### src/rtl/data_mem_arbiter_pkg.sv
// Shared definitions for the data memory arbiter: state and port encodings,
// default fairness limits and the read-return tag.
package data_mem_arbiter_pkg;

    localparam int CNT_W        = 4;
    localparam int DEF_MAX_WAIT = 4;
    localparam int DEF_MAX_LOCK = 8;

    typedef enum logic {
        S_IDLE = 1'b0,
        S_LOCK = 1'b1
    } state_t;

    typedef enum logic {
        PORT0 = 1'b0,
        PORT1 = 1'b1
    } port_t;

    // Tag of the read issued last cycle; steers rvalid to the owning port.
    typedef struct packed {
        logic  valid;
        port_t port;
    } rsel_t;

endpackage

### src/rtl/data_mem_arbiter_if.sv
// Bundle of the MEM-stage port, the loader port and the data_mem side.
// "master" is the environment (requesters plus memory), "slave" is the arbiter.
interface data_mem_arbiter_if #(
    parameter int ADDR_W = 32,
    parameter int DATA_W = 32
);
    logic              p0_req;
    logic              p0_we;
    logic [ADDR_W-1:0] p0_addr;
    logic [DATA_W-1:0] p0_wdata;
    logic              p0_gnt;
    logic              p0_stall;
    logic              p0_rvalid;
    logic [DATA_W-1:0] p0_rdata;

    logic              p1_req;
    logic              p1_we;
    logic [ADDR_W-1:0] p1_addr;
    logic [DATA_W-1:0] p1_wdata;
    logic              p1_lock;
    logic              p1_gnt;
    logic              p1_rvalid;
    logic [DATA_W-1:0] p1_rdata;

    logic [ADDR_W-1:0] mem_addr;
    logic [DATA_W-1:0] mem_wdata;
    logic              mem_read;
    logic              mem_write;
    logic [DATA_W-1:0] mem_rdata;

    modport master (
        output p0_req, p0_we, p0_addr, p0_wdata,
        output p1_req, p1_we, p1_addr, p1_wdata, p1_lock,
        output mem_rdata,
        input  p0_gnt, p0_stall, p0_rvalid, p0_rdata,
        input  p1_gnt, p1_rvalid, p1_rdata,
        input  mem_addr, mem_wdata, mem_read, mem_write
    );

    modport slave (
        input  p0_req, p0_we, p0_addr, p0_wdata,
        input  p1_req, p1_we, p1_addr, p1_wdata, p1_lock,
        input  mem_rdata,
        output p0_gnt, p0_stall, p0_rvalid, p0_rdata,
        output p1_gnt, p1_rvalid, p1_rdata,
        output mem_addr, mem_wdata, mem_read, mem_write
    );

endinterface

### src/rtl/data_mem_arbiter_sat_counter.sv
// Small up-counter that saturates at a run-time limit; clear has priority
// over increment. Used for the loader wait count and the lock burst length.
module sat_counter #(
    parameter int W = 4
) (
    input  logic         clk,
    input  logic         rst_n,
    input  logic         i_inc,
    input  logic         i_clr,
    input  logic [W-1:0] i_limit,
    output logic [W-1:0] o_cnt
);

    logic [W-1:0] r_cnt;

    // Count up to the limit and hold there until cleared.
    always_ff @(posedge clk or negedge rst_n) begin
        if (!rst_n) begin
            r_cnt <= '0;
        end else if (i_clr) begin
            r_cnt <= '0;
        end else if (i_inc && (r_cnt != i_limit)) begin
            r_cnt <= r_cnt + 1'b1;
        end
    end

    assign o_cnt = r_cnt;

endmodule

### src/rtl/data_mem_arbiter.sv
// Arbiter sharing the single-ported data_mem between the MEM stage (port 0,
// fixed priority) and the loader (port 1, starvation-bounded, lockable).
//
//   state  | meaning
//   S_IDLE | normal arbitration, p0 first unless p1 has waited MAX_WAIT cycles
//   S_LOCK | loader owns memory; p0 held off until the burst ends or caps out
module data_mem_arbiter
    import data_mem_arbiter_pkg::*;
#(
    parameter int ADDR_W   = 32,
    parameter int DATA_W   = 32,
    parameter int MAX_WAIT = DEF_MAX_WAIT,
    parameter int MAX_LOCK = DEF_MAX_LOCK
) (
    input logic                clk,
    input logic                rst_n,
    data_mem_arbiter_if.slave  bus
);

    localparam logic [CNT_W-1:0] LIM_WAIT = CNT_W'(MAX_WAIT);
    localparam logic [CNT_W-1:0] LIM_LOCK = CNT_W'(MAX_LOCK);

    state_t            r_state;
    state_t            w_state_nxt;
    logic              r_p0_prio;
    logic              w_p0_prio_nxt;
    logic              w_gnt0;
    logic              w_gnt1;
    logic              w_lock_inc;
    logic              w_lock_clr;
    logic              w_wait_inc;
    logic              w_wait_clr;
    logic [CNT_W-1:0]  w_wait_cnt;
    logic [CNT_W-1:0]  w_lock_cnt;
    rsel_t             r_rsel;
    logic [ADDR_W-1:0] w_mem_addr;
    logic [DATA_W-1:0] w_mem_wdata;
    logic              w_mem_read;
    logic              w_mem_write;

    sat_counter #(.W(CNT_W)) u_wait_cnt (
        .clk     (clk),
        .rst_n   (rst_n),
        .i_inc   (w_wait_inc),
        .i_clr   (w_wait_clr),
        .i_limit (LIM_WAIT),
        .o_cnt   (w_wait_cnt)
    );

    sat_counter #(.W(CNT_W)) u_lock_cnt (
        .clk     (clk),
        .rst_n   (rst_n),
        .i_inc   (w_lock_inc),
        .i_clr   (w_lock_clr),
        .i_limit (LIM_LOCK),
        .o_cnt   (w_lock_cnt)
    );

    // A refused loader request ages; a grant or a dropped request forgets it.
    assign w_wait_inc = bus.p1_req & ~w_gnt1;
    assign w_wait_clr = ~bus.p1_req | w_gnt1;

    // State and the one-shot "p0 goes next" flag after a capped burst.
    always_ff @(posedge clk or negedge rst_n) begin
        if (!rst_n) begin
            r_state   <= S_IDLE;
            r_p0_prio <= 1'b0;
        end else begin
            r_state   <= w_state_nxt;
            r_p0_prio <= w_p0_prio_nxt;
        end
    end

    // Grant selection, lock entry/exit and burst length bookkeeping.
    // Grants are held off while rst_n is low so every output reads zero in reset.
    always_comb begin
        w_state_nxt   = r_state;
        w_p0_prio_nxt = 1'b0;
        w_gnt0        = 1'b0;
        w_gnt1        = 1'b0;
        w_lock_inc    = 1'b0;
        w_lock_clr    = 1'b0;
        if (rst_n) begin
            case (r_state)
                S_IDLE: begin
                    if (r_p0_prio && bus.p0_req) begin
                        w_gnt0 = 1'b1;
                    end else if (bus.p1_req && (!bus.p0_req || (w_wait_cnt == LIM_WAIT))) begin
                        w_gnt1 = 1'b1;
                    end else begin
                        w_gnt0 = bus.p0_req;
                    end
                    if (w_gnt1 && bus.p1_lock) begin
                        w_state_nxt = S_LOCK;
                        w_lock_inc  = 1'b1;
                    end
                end
                S_LOCK: begin
                    w_gnt1 = bus.p1_req;
                    if (!bus.p1_req || !bus.p1_lock) begin
                        w_state_nxt = S_IDLE;
                        w_lock_clr  = 1'b1;
                    end else if (w_lock_cnt == (LIM_LOCK - 1'b1)) begin
                        // This grant is the MAX_LOCK-th of the burst.
                        w_state_nxt   = S_IDLE;
                        w_lock_clr    = 1'b1;
                        w_p0_prio_nxt = 1'b1;
                    end else begin
                        w_lock_inc = 1'b1;
                    end
                end
                default: begin
                    w_state_nxt = S_IDLE;
                    w_lock_clr  = 1'b1;
                end
            endcase
        end
    end

    // Forward the winning port to data_mem; idle bus is driven to zero.
    always_comb begin
        w_mem_addr  = '0;
        w_mem_wdata = '0;
        w_mem_read  = 1'b0;
        w_mem_write = 1'b0;
        if (w_gnt1) begin
            w_mem_addr  = bus.p1_addr;
            w_mem_wdata = bus.p1_wdata;
            w_mem_read  = ~bus.p1_we;
            w_mem_write = bus.p1_we;
        end else if (w_gnt0) begin
            w_mem_addr  = bus.p0_addr;
            w_mem_wdata = bus.p0_wdata;
            w_mem_read  = ~bus.p0_we;
            w_mem_write = bus.p0_we;
        end
    end

    // Remember who issued this cycle's read so the data comes back to them.
    always_ff @(posedge clk or negedge rst_n) begin
        if (!rst_n) begin
            r_rsel <= '{valid: 1'b0, port: PORT0};
        end else begin
            r_rsel.valid <= w_mem_read;
            r_rsel.port  <= w_gnt1 ? PORT1 : PORT0;
        end
    end

    assign bus.mem_addr  = w_mem_addr;
    assign bus.mem_wdata = w_mem_wdata;
    assign bus.mem_read  = w_mem_read;
    assign bus.mem_write = w_mem_write;

    assign bus.p0_gnt    = w_gnt0;
    assign bus.p1_gnt    = w_gnt1;
    assign bus.p0_stall  = rst_n & bus.p0_req & ~w_gnt0;

    assign bus.p0_rvalid = r_rsel.valid & (r_rsel.port == PORT0);
    assign bus.p1_rvalid = r_rsel.valid & (r_rsel.port == PORT1);
    assign bus.p0_rdata  = bus.mem_rdata;
    assign bus.p1_rdata  = bus.mem_rdata;

endmodule

### src/flat_wrapper.sv
// flat-port wrapper written by rule: the top's interface ports become plain ports
module data_mem_arbiter_flat import data_mem_arbiter_pkg::*;
#(
    parameter int ADDR_W   = 32,
    parameter int DATA_W   = 32,
    parameter int MAX_WAIT = DEF_MAX_WAIT,
    parameter int MAX_LOCK = DEF_MAX_LOCK
)
  (clk, rst_n, bus_p0_req, bus_p0_we, bus_p0_addr, bus_p0_wdata, bus_p1_req, bus_p1_we, bus_p1_addr, bus_p1_wdata, bus_p1_lock, bus_mem_rdata, bus_p0_gnt, bus_p0_stall, bus_p0_rvalid, bus_p0_rdata, bus_p1_gnt, bus_p1_rvalid, bus_p1_rdata, bus_mem_addr, bus_mem_wdata, bus_mem_read, bus_mem_write);
  data_mem_arbiter_if #(.ADDR_W(ADDR_W), .DATA_W(DATA_W)) bus_i ();
  input logic clk;
  input logic rst_n;
  input wire logic [$bits(bus_i.p0_req)-1:0] bus_p0_req;
  input wire logic [$bits(bus_i.p0_we)-1:0] bus_p0_we;
  input wire logic [$bits(bus_i.p0_addr)-1:0] bus_p0_addr;
  input wire logic [$bits(bus_i.p0_wdata)-1:0] bus_p0_wdata;
  input wire logic [$bits(bus_i.p1_req)-1:0] bus_p1_req;
  input wire logic [$bits(bus_i.p1_we)-1:0] bus_p1_we;
  input wire logic [$bits(bus_i.p1_addr)-1:0] bus_p1_addr;
  input wire logic [$bits(bus_i.p1_wdata)-1:0] bus_p1_wdata;
  input wire logic [$bits(bus_i.p1_lock)-1:0] bus_p1_lock;
  input wire logic [$bits(bus_i.mem_rdata)-1:0] bus_mem_rdata;
  output wire logic [$bits(bus_i.p0_gnt)-1:0] bus_p0_gnt;
  output wire logic [$bits(bus_i.p0_stall)-1:0] bus_p0_stall;
  output wire logic [$bits(bus_i.p0_rvalid)-1:0] bus_p0_rvalid;
  output wire logic [$bits(bus_i.p0_rdata)-1:0] bus_p0_rdata;
  output wire logic [$bits(bus_i.p1_gnt)-1:0] bus_p1_gnt;
  output wire logic [$bits(bus_i.p1_rvalid)-1:0] bus_p1_rvalid;
  output wire logic [$bits(bus_i.p1_rdata)-1:0] bus_p1_rdata;
  output wire logic [$bits(bus_i.mem_addr)-1:0] bus_mem_addr;
  output wire logic [$bits(bus_i.mem_wdata)-1:0] bus_mem_wdata;
  output wire logic [$bits(bus_i.mem_read)-1:0] bus_mem_read;
  output wire logic [$bits(bus_i.mem_write)-1:0] bus_mem_write;
  assign bus_i.p0_req = bus_p0_req;
  assign bus_i.p0_we = bus_p0_we;
  assign bus_i.p0_addr = bus_p0_addr;
  assign bus_i.p0_wdata = bus_p0_wdata;
  assign bus_i.p1_req = bus_p1_req;
  assign bus_i.p1_we = bus_p1_we;
  assign bus_i.p1_addr = bus_p1_addr;
  assign bus_i.p1_wdata = bus_p1_wdata;
  assign bus_i.p1_lock = bus_p1_lock;
  assign bus_i.mem_rdata = bus_mem_rdata;
  assign bus_p0_gnt = bus_i.p0_gnt;
  assign bus_p0_stall = bus_i.p0_stall;
  assign bus_p0_rvalid = bus_i.p0_rvalid;
  assign bus_p0_rdata = bus_i.p0_rdata;
  assign bus_p1_gnt = bus_i.p1_gnt;
  assign bus_p1_rvalid = bus_i.p1_rvalid;
  assign bus_p1_rdata = bus_i.p1_rdata;
  assign bus_mem_addr = bus_i.mem_addr;
  assign bus_mem_wdata = bus_i.mem_wdata;
  assign bus_mem_read = bus_i.mem_read;
  assign bus_mem_write = bus_i.mem_write;
  data_mem_arbiter #(.ADDR_W(ADDR_W), .DATA_W(DATA_W), .MAX_WAIT(MAX_WAIT), .MAX_LOCK(MAX_LOCK)) u_core (.clk(clk), .rst_n(rst_n), .bus(bus_i));
endmodule
### config.mk
export PLATFORM = ihp-sg13g2
export DESIGN_NAME = data_mem_arbiter_flat
export DESIGN_NICKNAME = d
export VERILOG_FILES = /design/src/rtl/data_mem_arbiter_pkg.sv /design/src/rtl/data_mem_arbiter_if.sv /design/src/rtl/data_mem_arbiter_sat_counter.sv /design/src/rtl/data_mem_arbiter.sv /design/src/flat_wrapper.sv
export SDC_FILE = /design/constraint.sdc
export NUM_CORES = 1
export LEC_CHECK = 0
export BUFFER_PORTS_ARGS = -buffer_cell sg13g2_buf_4
export CAP_MARGIN = 30
export CORE_MARGIN = 20
export CORE_UTILIZATION = 33
export DETAILED_ROUTE_END_ITERATION = 8
export GPL_TIMING_DRIVEN = 0
export PLACE_DENSITY = 0.86
export REMOVE_ABC_BUFFERS = 1
export SLEW_MARGIN = 25
export SYNTH_ARGS = -nofsm -noshare
export SYNTH_HDL_FRONTEND = slang
export SYNTH_SLANG_ARGS = --single-unit
### constraint.sdc
create_clock -name clk -period 3.37 [get_ports clk]
set_input_delay 0.5055 -clock clk [delete_from_list [all_inputs] [get_ports clk]]
set_output_delay 0.5055 -clock clk [all_outputs]
set_load 0.005 [all_outputs]
==> results of run 1 <==
## cell usage in the layout, fill, tap and decap left out
cell type / n
xnor2_1: 2
and3_2: 1
a22oi_1: 67
and2_1: 3
nor2_1: 5
mux2_1: 1
nor2b_1: 6
o21ai_1: 2
a21o_1: 3
xor2_1: 2
nand2b_1: 7
nor2_2: 2
inv_1: 70
a221oi_1: 2
nand2_1: 7
a21oi_1: 3
nand3_1: 3
buf_4: 208
dfrbpq_1: 12
and3_1: 2
nand4_1: 1
buf_1: 27
## cell type report
| cell class | instances | area share [%] |
|---|---|---|
| clock buffers | 3 | 0.802 |
| inverters | 70 | 7.01 |
| multi-input cells | 119 | 23.0 |
| flip-flops and latches | 12 | 10.8 |
| repair buffers | 232 | 58.4 |
## cells by family (layout without fill, tap and decap cells)
logic type / after synthesis / after routing / synth area share (%)
buf+inv: 148 / 305 / 34.1
simple gates: 37 / 37 / 11.9
mux: 1 / 1 / 0.652
compound gates: 77 / 77 / 30.1
xor+xnor: 4 / 4 / 2.09
flops: 12 / 12 / 21.1
## critical path, cell delays in order
cell and delay (ns):
buf_4 0.07, buf_1 0.11, buf_1 0.21, nand2_1 0.09, a21oi_1 0.07, buf_1 0.13
buf_1 0.18, buf_1 0.21, a22oi_1 0.13, inv_1 0.05, buf_4 0.09
## flip-flops by register name, summed over array words and instances (netlist names)
register / count
u_core.u_lock_cnt.o_cnt: 4
u_core.u_wait_cnt.o_cnt: 4
u_core.r_rsel: 2
u_core.r_p0_prio: 1
u_core.r_state: 1
## power breakdown
| part | total, mW | internal, mW | switching (mW) |
|---|---|---|---|
| clock | 0.0618 | 0.0327 | 0.0290 |
| sequential | 0.225 | 0.214 | 0.0118 |
| combinational | 0.247 | 0.160 | 0.0869 |
## through the flow
stage / instance area (sq um) / hold slack, ns
floorplan: 2220 / 0.293
global placement: 5190 / 0.314
detailed placement: 5390 / 0.321
CTS: 5430 / 0.332
global route: 5430 / 0.364
finish: 5430 / 0.333
## metal layers
| metal | part of all wire, % | GRT usage (%) |
|---|---|---|
| Metal3 | 49 | 21.6 |
| Metal5 | 8.2 | 3.85 |
| Metal2 | 40 | 23.8 |
| Metal4 | 2.8 | 0.108 |
## worst paths after layout
| kind | from | endpoint |
|---|---|---|
| max | rst_n | bus_mem_addr[18] |
| min | u_core.u_lock_cnt.o_cnt[1] | u_core.u_lock_cnt.o_cnt[1] |
| max reg2reg | u_core.u_wait_cnt.o_cnt[1] | u_core.u_lock_cnt.o_cnt[2] |
| min reg2reg | u_core.u_lock_cnt.o_cnt[1] | u_core.u_lock_cnt.o_cnt[1] |
| max in group asynchronous | rst_n | u_core.u_lock_cnt.o_cnt[1] |
| min in group asynchronous | rst_n | u_core.r_state |
==> summary.txt, run 1 <==
Run status
  – Status: completed

Synth
  – Largest area contributor in the netlist: a22oi_1
  – Main synth FF type: dfrbpq_1
  – Post-synth top area share: 26.1%
  – Top post-synthesis cells by area: a22oi_1, dfrbpq_1, buf_1
  – Syn Area/Cell: 9.99 sq um
  – Syn Inst Count: 279
  – Synthesis Warnings: 1
  – Count of state elements after synthesis: 12
  – Netlist cell types: 22
  – Post-synthesis sequential area ratio: 21.1%
  – Synth cell count leaders: buf_1, inv_1, a22oi_1, dfrbpq_1
  – Synthesized cell area: 0.00279 sq mm
  – Most instantiated library cell after synthesis: buf_1

CTS
  – Post-CTS Setup Inserts: 0
  – CTS sink cnt: 12
  – CTS tree: done
  – Worst skew pair latency: 0.17 ns
  – Maximum clock insertion buffer count: 2
  – H-tree depth: 1
  – Cts repair resizes: 0
  – CTS root buf: buf_4
  – Clk slew on worst S/H paths: 0.04 ns
  – Cts hold-fix bufs: 0
  – CTS buffer count: 3

Global routing
  – Vias in the first global route: 2462
  – Initial antenna violation count: 0
  – Largest net degree at the start of global routing: 9
  – First-pass GRT wire length: 21900 um
  – Grt ovf: 0
  – Total track usage: 12.4%

Timing
  – Fin crit share: 69.7%
  – Total negative slack: 0 ns
  – Max-fanout violation count: 0
  – Setup WS post-layout: 1.02 ns
  – Hold Fails Final Rpt: 0
  – RSZ-0062 raised after global routing: no
  – Fmax achieved: 426 MHz
  – Final setup viols: 0
  – Worst-margin pin slew: 0.419 ns
  – Post-layout min period: 2.35 ns
  – Relative slew slack: 83.3%
  – Slew Viols, Final: 0
  – Clock Skew: 0.00178 ns

Critical path
  – Crit path launch type: primary input
  – Register-to-register path setup slack: 2.05 ns
  – Worst Setup End Kind: output pin
  – Crit Path Class: primary input to output pin
  – Cells on worst reg2reg path: 5
  – Crit-path max FO: 8
  – CP arrival: 1.84 ns
  – Worst Path Required: 2.86 ns

Detailed routing
  – Metal4 routed WL: 460 um
  – Final wirelength: 16600 um
  – WL/cell: 38.1 um
  – First-iteration detailed-routing DRC count: 97
  – Via count: 2374
  – Routed Antenna Nets: 0
  – Metal2 WL: 6610 um
  – WL Metal3: 8170 um
  – Residual DRC: 0
  – Vias per cell: 5.44
  – DRT Pass-1 Iters: 4

Die
  – DIE HEIGHT: 132 um
  – Ports: 302
  – TAP cells: 0
  – # rows: 23
  – Full die area: 0.0174 sq mm
  – Core area: 0.00797 sq mm
  – Die Wd: 132 um
  – Starting Density: 35.0%

Final layout
  – P&R area growth vs syn: 94.9%
  – Util after Layout: 68.2%
  – N_diodes: 0
  – Total Nets Final: 605
  – Multi-input logic area: 0.00125 sq mm
  – Share of layout cells above drive strength 1: 48.4%
  – Sequential Area: 588 sq um
  – Filler cells: 408
  – Final std cells w/o fill: 436

Pwr
  – Max VDD drop: 0.769 mV
  – P per Cell Area: 98.3 mW/mm^2
  – Total power: 534 uW
  – Lkg Pwr: 216 nW

Hold path
  – Hold path depth: 1
  – Hold/Removal Path Class: register to register

Place
  – Routability congestion estimate: 0.697
  – DP Wirelength: 15500 um
  – Port Buf Inserts: 205
  – Pre-CTS setup slack: 1.01 ns
  – Placed Cells: 433

Flow run
  – Max-Cap Viols: 0
Power figures use the tool's default switching activity.
==> run 2: changes to the inputs <==
Settings changed: CORE_UTILIZATION 33 to 28, PLACE_DENSITY 0.86 to 0.77.
Clock period 3.37 ns to 2.06 ns, I/O delays scaled along.
==> run 2 against run 1 <==
  * Clock skew about the same
  * Register-to-register slack got worse by 1.3 ns
  * Worst setup slack lost 0.91 ns
  * Final cell count unchanged
  * Combinational power is 66% higher
  * Wire length is 2.4% higher
  * Hold slack got worse by 0.017 ns
  * Via count is 0.84% lower
  * Power rose by 65%
  * Sequential power rose by 64%
  * Largest cell class unchanged
  * Largest power group unchanged
  * Highest routed layer unchanged
==> summary.txt, run 2 (synthesized netlist as in run 1, its figures left out) <==
Pwr
  – P per Cell Area: 162 mW/mm^2 (was 98.3 mW/mm^2)
  – Lkg Pwr: 303 nW (was 216 nW)
  – Total power: 882 uW (was 534 uW)
  – Max VDD drop: 3.30 mV (was 0.769 mV)

Timing
  – Slew Viols, Final: 0 (unchanged)
  – Hold Fails Final Rpt: 0 (unchanged)
  – Fmax achieved: 513 MHz
  – Max-fanout violation count: 0 (unchanged)
  – Worst-margin pin slew: 0.392 ns (was 0.419 ns)
  – Final setup viols: 0 (unchanged)
  – Fin Hold WS: 0.316 ns (was 0.333 ns)
  – Clock Skew: 0.00194 ns (was 0.00178 ns)
  – Fin crit share: 94.7%
  – Total negative slack: 0 ns (unchanged)
  – Post-layout min period: 1.95 ns
  – RSZ-0062 raised after global routing: no (unchanged)
  – Setup WS post-layout: 0.109 ns (was 1.02 ns)
  – Relative slew slack: 84.4% (was 83.3%)

Detailed routing
  – Vias per cell: 5.40 (was 5.44)
  – Final wirelength: 17000 um (was 16600 um)
  – WL Metal3: 8030 um (was 8170 um)
  – WL/cell: 39.0 um (was 38.1 um)
  – Routed Antenna Nets: 0 (unchanged)
  – Via count: 2354 (was 2374)
  – First-iteration detailed-routing DRC count: 126 (was 97)
  – Residual DRC: 0 (unchanged)
  – Metal4 routed WL: 449 um (was 460 um)
  – Metal2 WL: 7100 um (was 6610 um)
  – DRT Pass-1 Iters: 5 (was 4)

CTS
  – Maximum clock insertion buffer count: 2 (unchanged)
  – Cts repair resizes: 5 (was 0)
  – Worst skew pair latency: 0.17 ns (about the same)
  – Cts hold-fix bufs: 0 (unchanged)
  – CTS sink cnt: 12 (unchanged)
  – H-tree depth: 1 (unchanged)
  – Post-CTS Setup Inserts: 0 (unchanged)
  – Clk slew on worst S/H paths: 0.05 ns (was 0.04 ns)
  – CTS buffer count: 3 (unchanged)
  – CTS root buf: buf_4 (unchanged)
  – CTS tree: done (unchanged)

Die
  – # rows: 25 (was 23)
  – Die Wd: 140 um (was 132 um)
  – TAP cells: 0 (unchanged)
  – DIE HEIGHT: 140 um (was 132 um)
  – Ports: 302 (unchanged)
  – Core area: 0.00939 sq mm (was 0.00797 sq mm)
  – Full die area: 0.0195 sq mm (was 0.0174 sq mm)
  – Starting Density: 29.7% (was 35.0%)

Hold path
  – Hold/Removal Path Class: primary input to register (was register to register)

Place
  – Port Buf Inserts: 205 (unchanged)
  – Placed Cells: 433 (unchanged)
  – Routability congestion estimate: 0.671 (was 0.697)
  – Pre-CTS setup slack: -0.207 ns (was 1.01 ns)
  – DP Wirelength: 15600 um (was 15500 um)

Global routing
  – Total track usage: 11.4% (was 12.4%)
  – First-pass GRT wire length: 22600 um (was 21900 um)
  – Vias in the first global route: 2480 (was 2462)
  – Initial antenna violation count: 0 (unchanged)
  – Largest net degree at the start of global routing: 9 (unchanged)
  – Grt ovf: 0 (unchanged)

Critical path
  – CP max stage delay: 0.15 ns (was 0.21 ns)
  – Buf+Inv Stages, Crit Path: 9 (was 8)
  – Crit Path Class: primary input to output pin (unchanged)
  – Worst Setup End Kind: output pin (unchanged)
  – Crit-path max FO: 8 (unchanged)
  – CP Cell Sequence: buf_4, buf_2, buf_4, nand2_1, nand2b_1, a21oi_1, buf_2, buf_1, buf_2, buf_4, a22oi_1, inv_1, buf_4 (was buf_4, buf_1, buf_1, nand2_1, a21oi_1, buf_1, buf_1, buf_1, a22oi_1, inv_1, buf_4)
  – Crit path max-delay family: buffers and inverters (unchanged)
  – Worst path slowest cell: buf_4 (was buf_1)
  – Crit path launch type: primary input (unchanged)
  – Crit path top cell by count: buf_4 (was buf_1)
  – Worst Path Required: 1.75 ns (was 2.86 ns)
  – CP arrival: 1.64 ns (was 1.84 ns)

Final layout
  – Total Nets Final: 605 (unchanged)
  – Final std cells w/o fill: 436 (unchanged)
  – Multi-input logic area: 0.00125 sq mm (unchanged)
  – Sequential Area: 588 sq um (unchanged)
  – Commonest non-fill, non-tap cell in the layout: buf_4 (unchanged)
  – Filler cells: 536 (was 408)
  – N_diodes: 0 (unchanged)
  – P&R area growth vs syn: 95.8% (was 94.9%)
  – Most frequent cells in the layout: buf_4, inv_1, a22oi_1, buf_1, dfrbpq_1 (unchanged)
  – Share of layout cells above drive strength 1: 50.2% (was 48.4%)

Flow run
  – Max-Cap Viols: 0 (unchanged)

Run status
  – Status: completed (unchanged)
run 2: cell types whose count changed in the layout (fill, tap and decap cells not counted):
cell   before  now
buf_1      27   19
buf_2       0    6
buf_4     208  210
run 2: stage by stage:
step / instance area [sq um] / util, %
floorplan: 2220 / -
global placement: 5190 / 55.3
detailed placement: 5390 / 57.4
CTS: 5450 / 58.0
global route: 5460 / 58.1
finish: 5460 / 58.1
run 2: final timing paths:
| check | start | endpoint | slack (ns) | depth (start not counted) |
|---|---|---|---|---|
| worst min-delay path | bus_p1_lock | u_core.r_p0_prio | 0.32 | 3 |
| min in group asynchronous | rst_n | u_core.u_wait_cnt.o_cnt[3] | 0.45 | 2 |
| max in group asynchronous | rst_n | u_core.r_rsel[1] | 1.45 | 3 |
| worst min register to register | u_core.u_wait_cnt.o_cnt[1] | u_core.u_wait_cnt.o_cnt[1] | 0.35 | 2 |
| worst max-delay path | rst_n | bus_mem_wdata[27] | 0.11 | 13 |
| worst max register to register | u_core.u_wait_cnt.o_cnt[0] | u_core.u_lock_cnt.o_cnt[2] | 0.75 | 5 |
run 2: metal layers:
layer	vias up	GRT usage (%)	share of wire (%)
Metal3	76	18.8	47
Metal1	1176	-	-
Metal2	1072	23.0	42
Metal4	30	0.336	2.6
Metal5	-	3.57	8.3
run 2: area by class of cell:
type	count	area share, %
Inverter	70	6.98
Clock buffer	3	0.798
Multi-Input combinational cell	119	22.9
Sequential cell	12	10.8
Timing Repair Buffer	232	58.6
run 2: tightest hold or removal path: stages:
cell	delay (ns)
buf_4	0.06
nand3_1	0.05
nor2_1	0.04
run 2: where the power goes:
group,total (mW),switching (mW),internal (mW)
logic,0.409,0.145,0.264
clock network,0.103,0.0494,0.0536
registers,0.370,0.0203,0.349
total,0.882,0.214,0.667
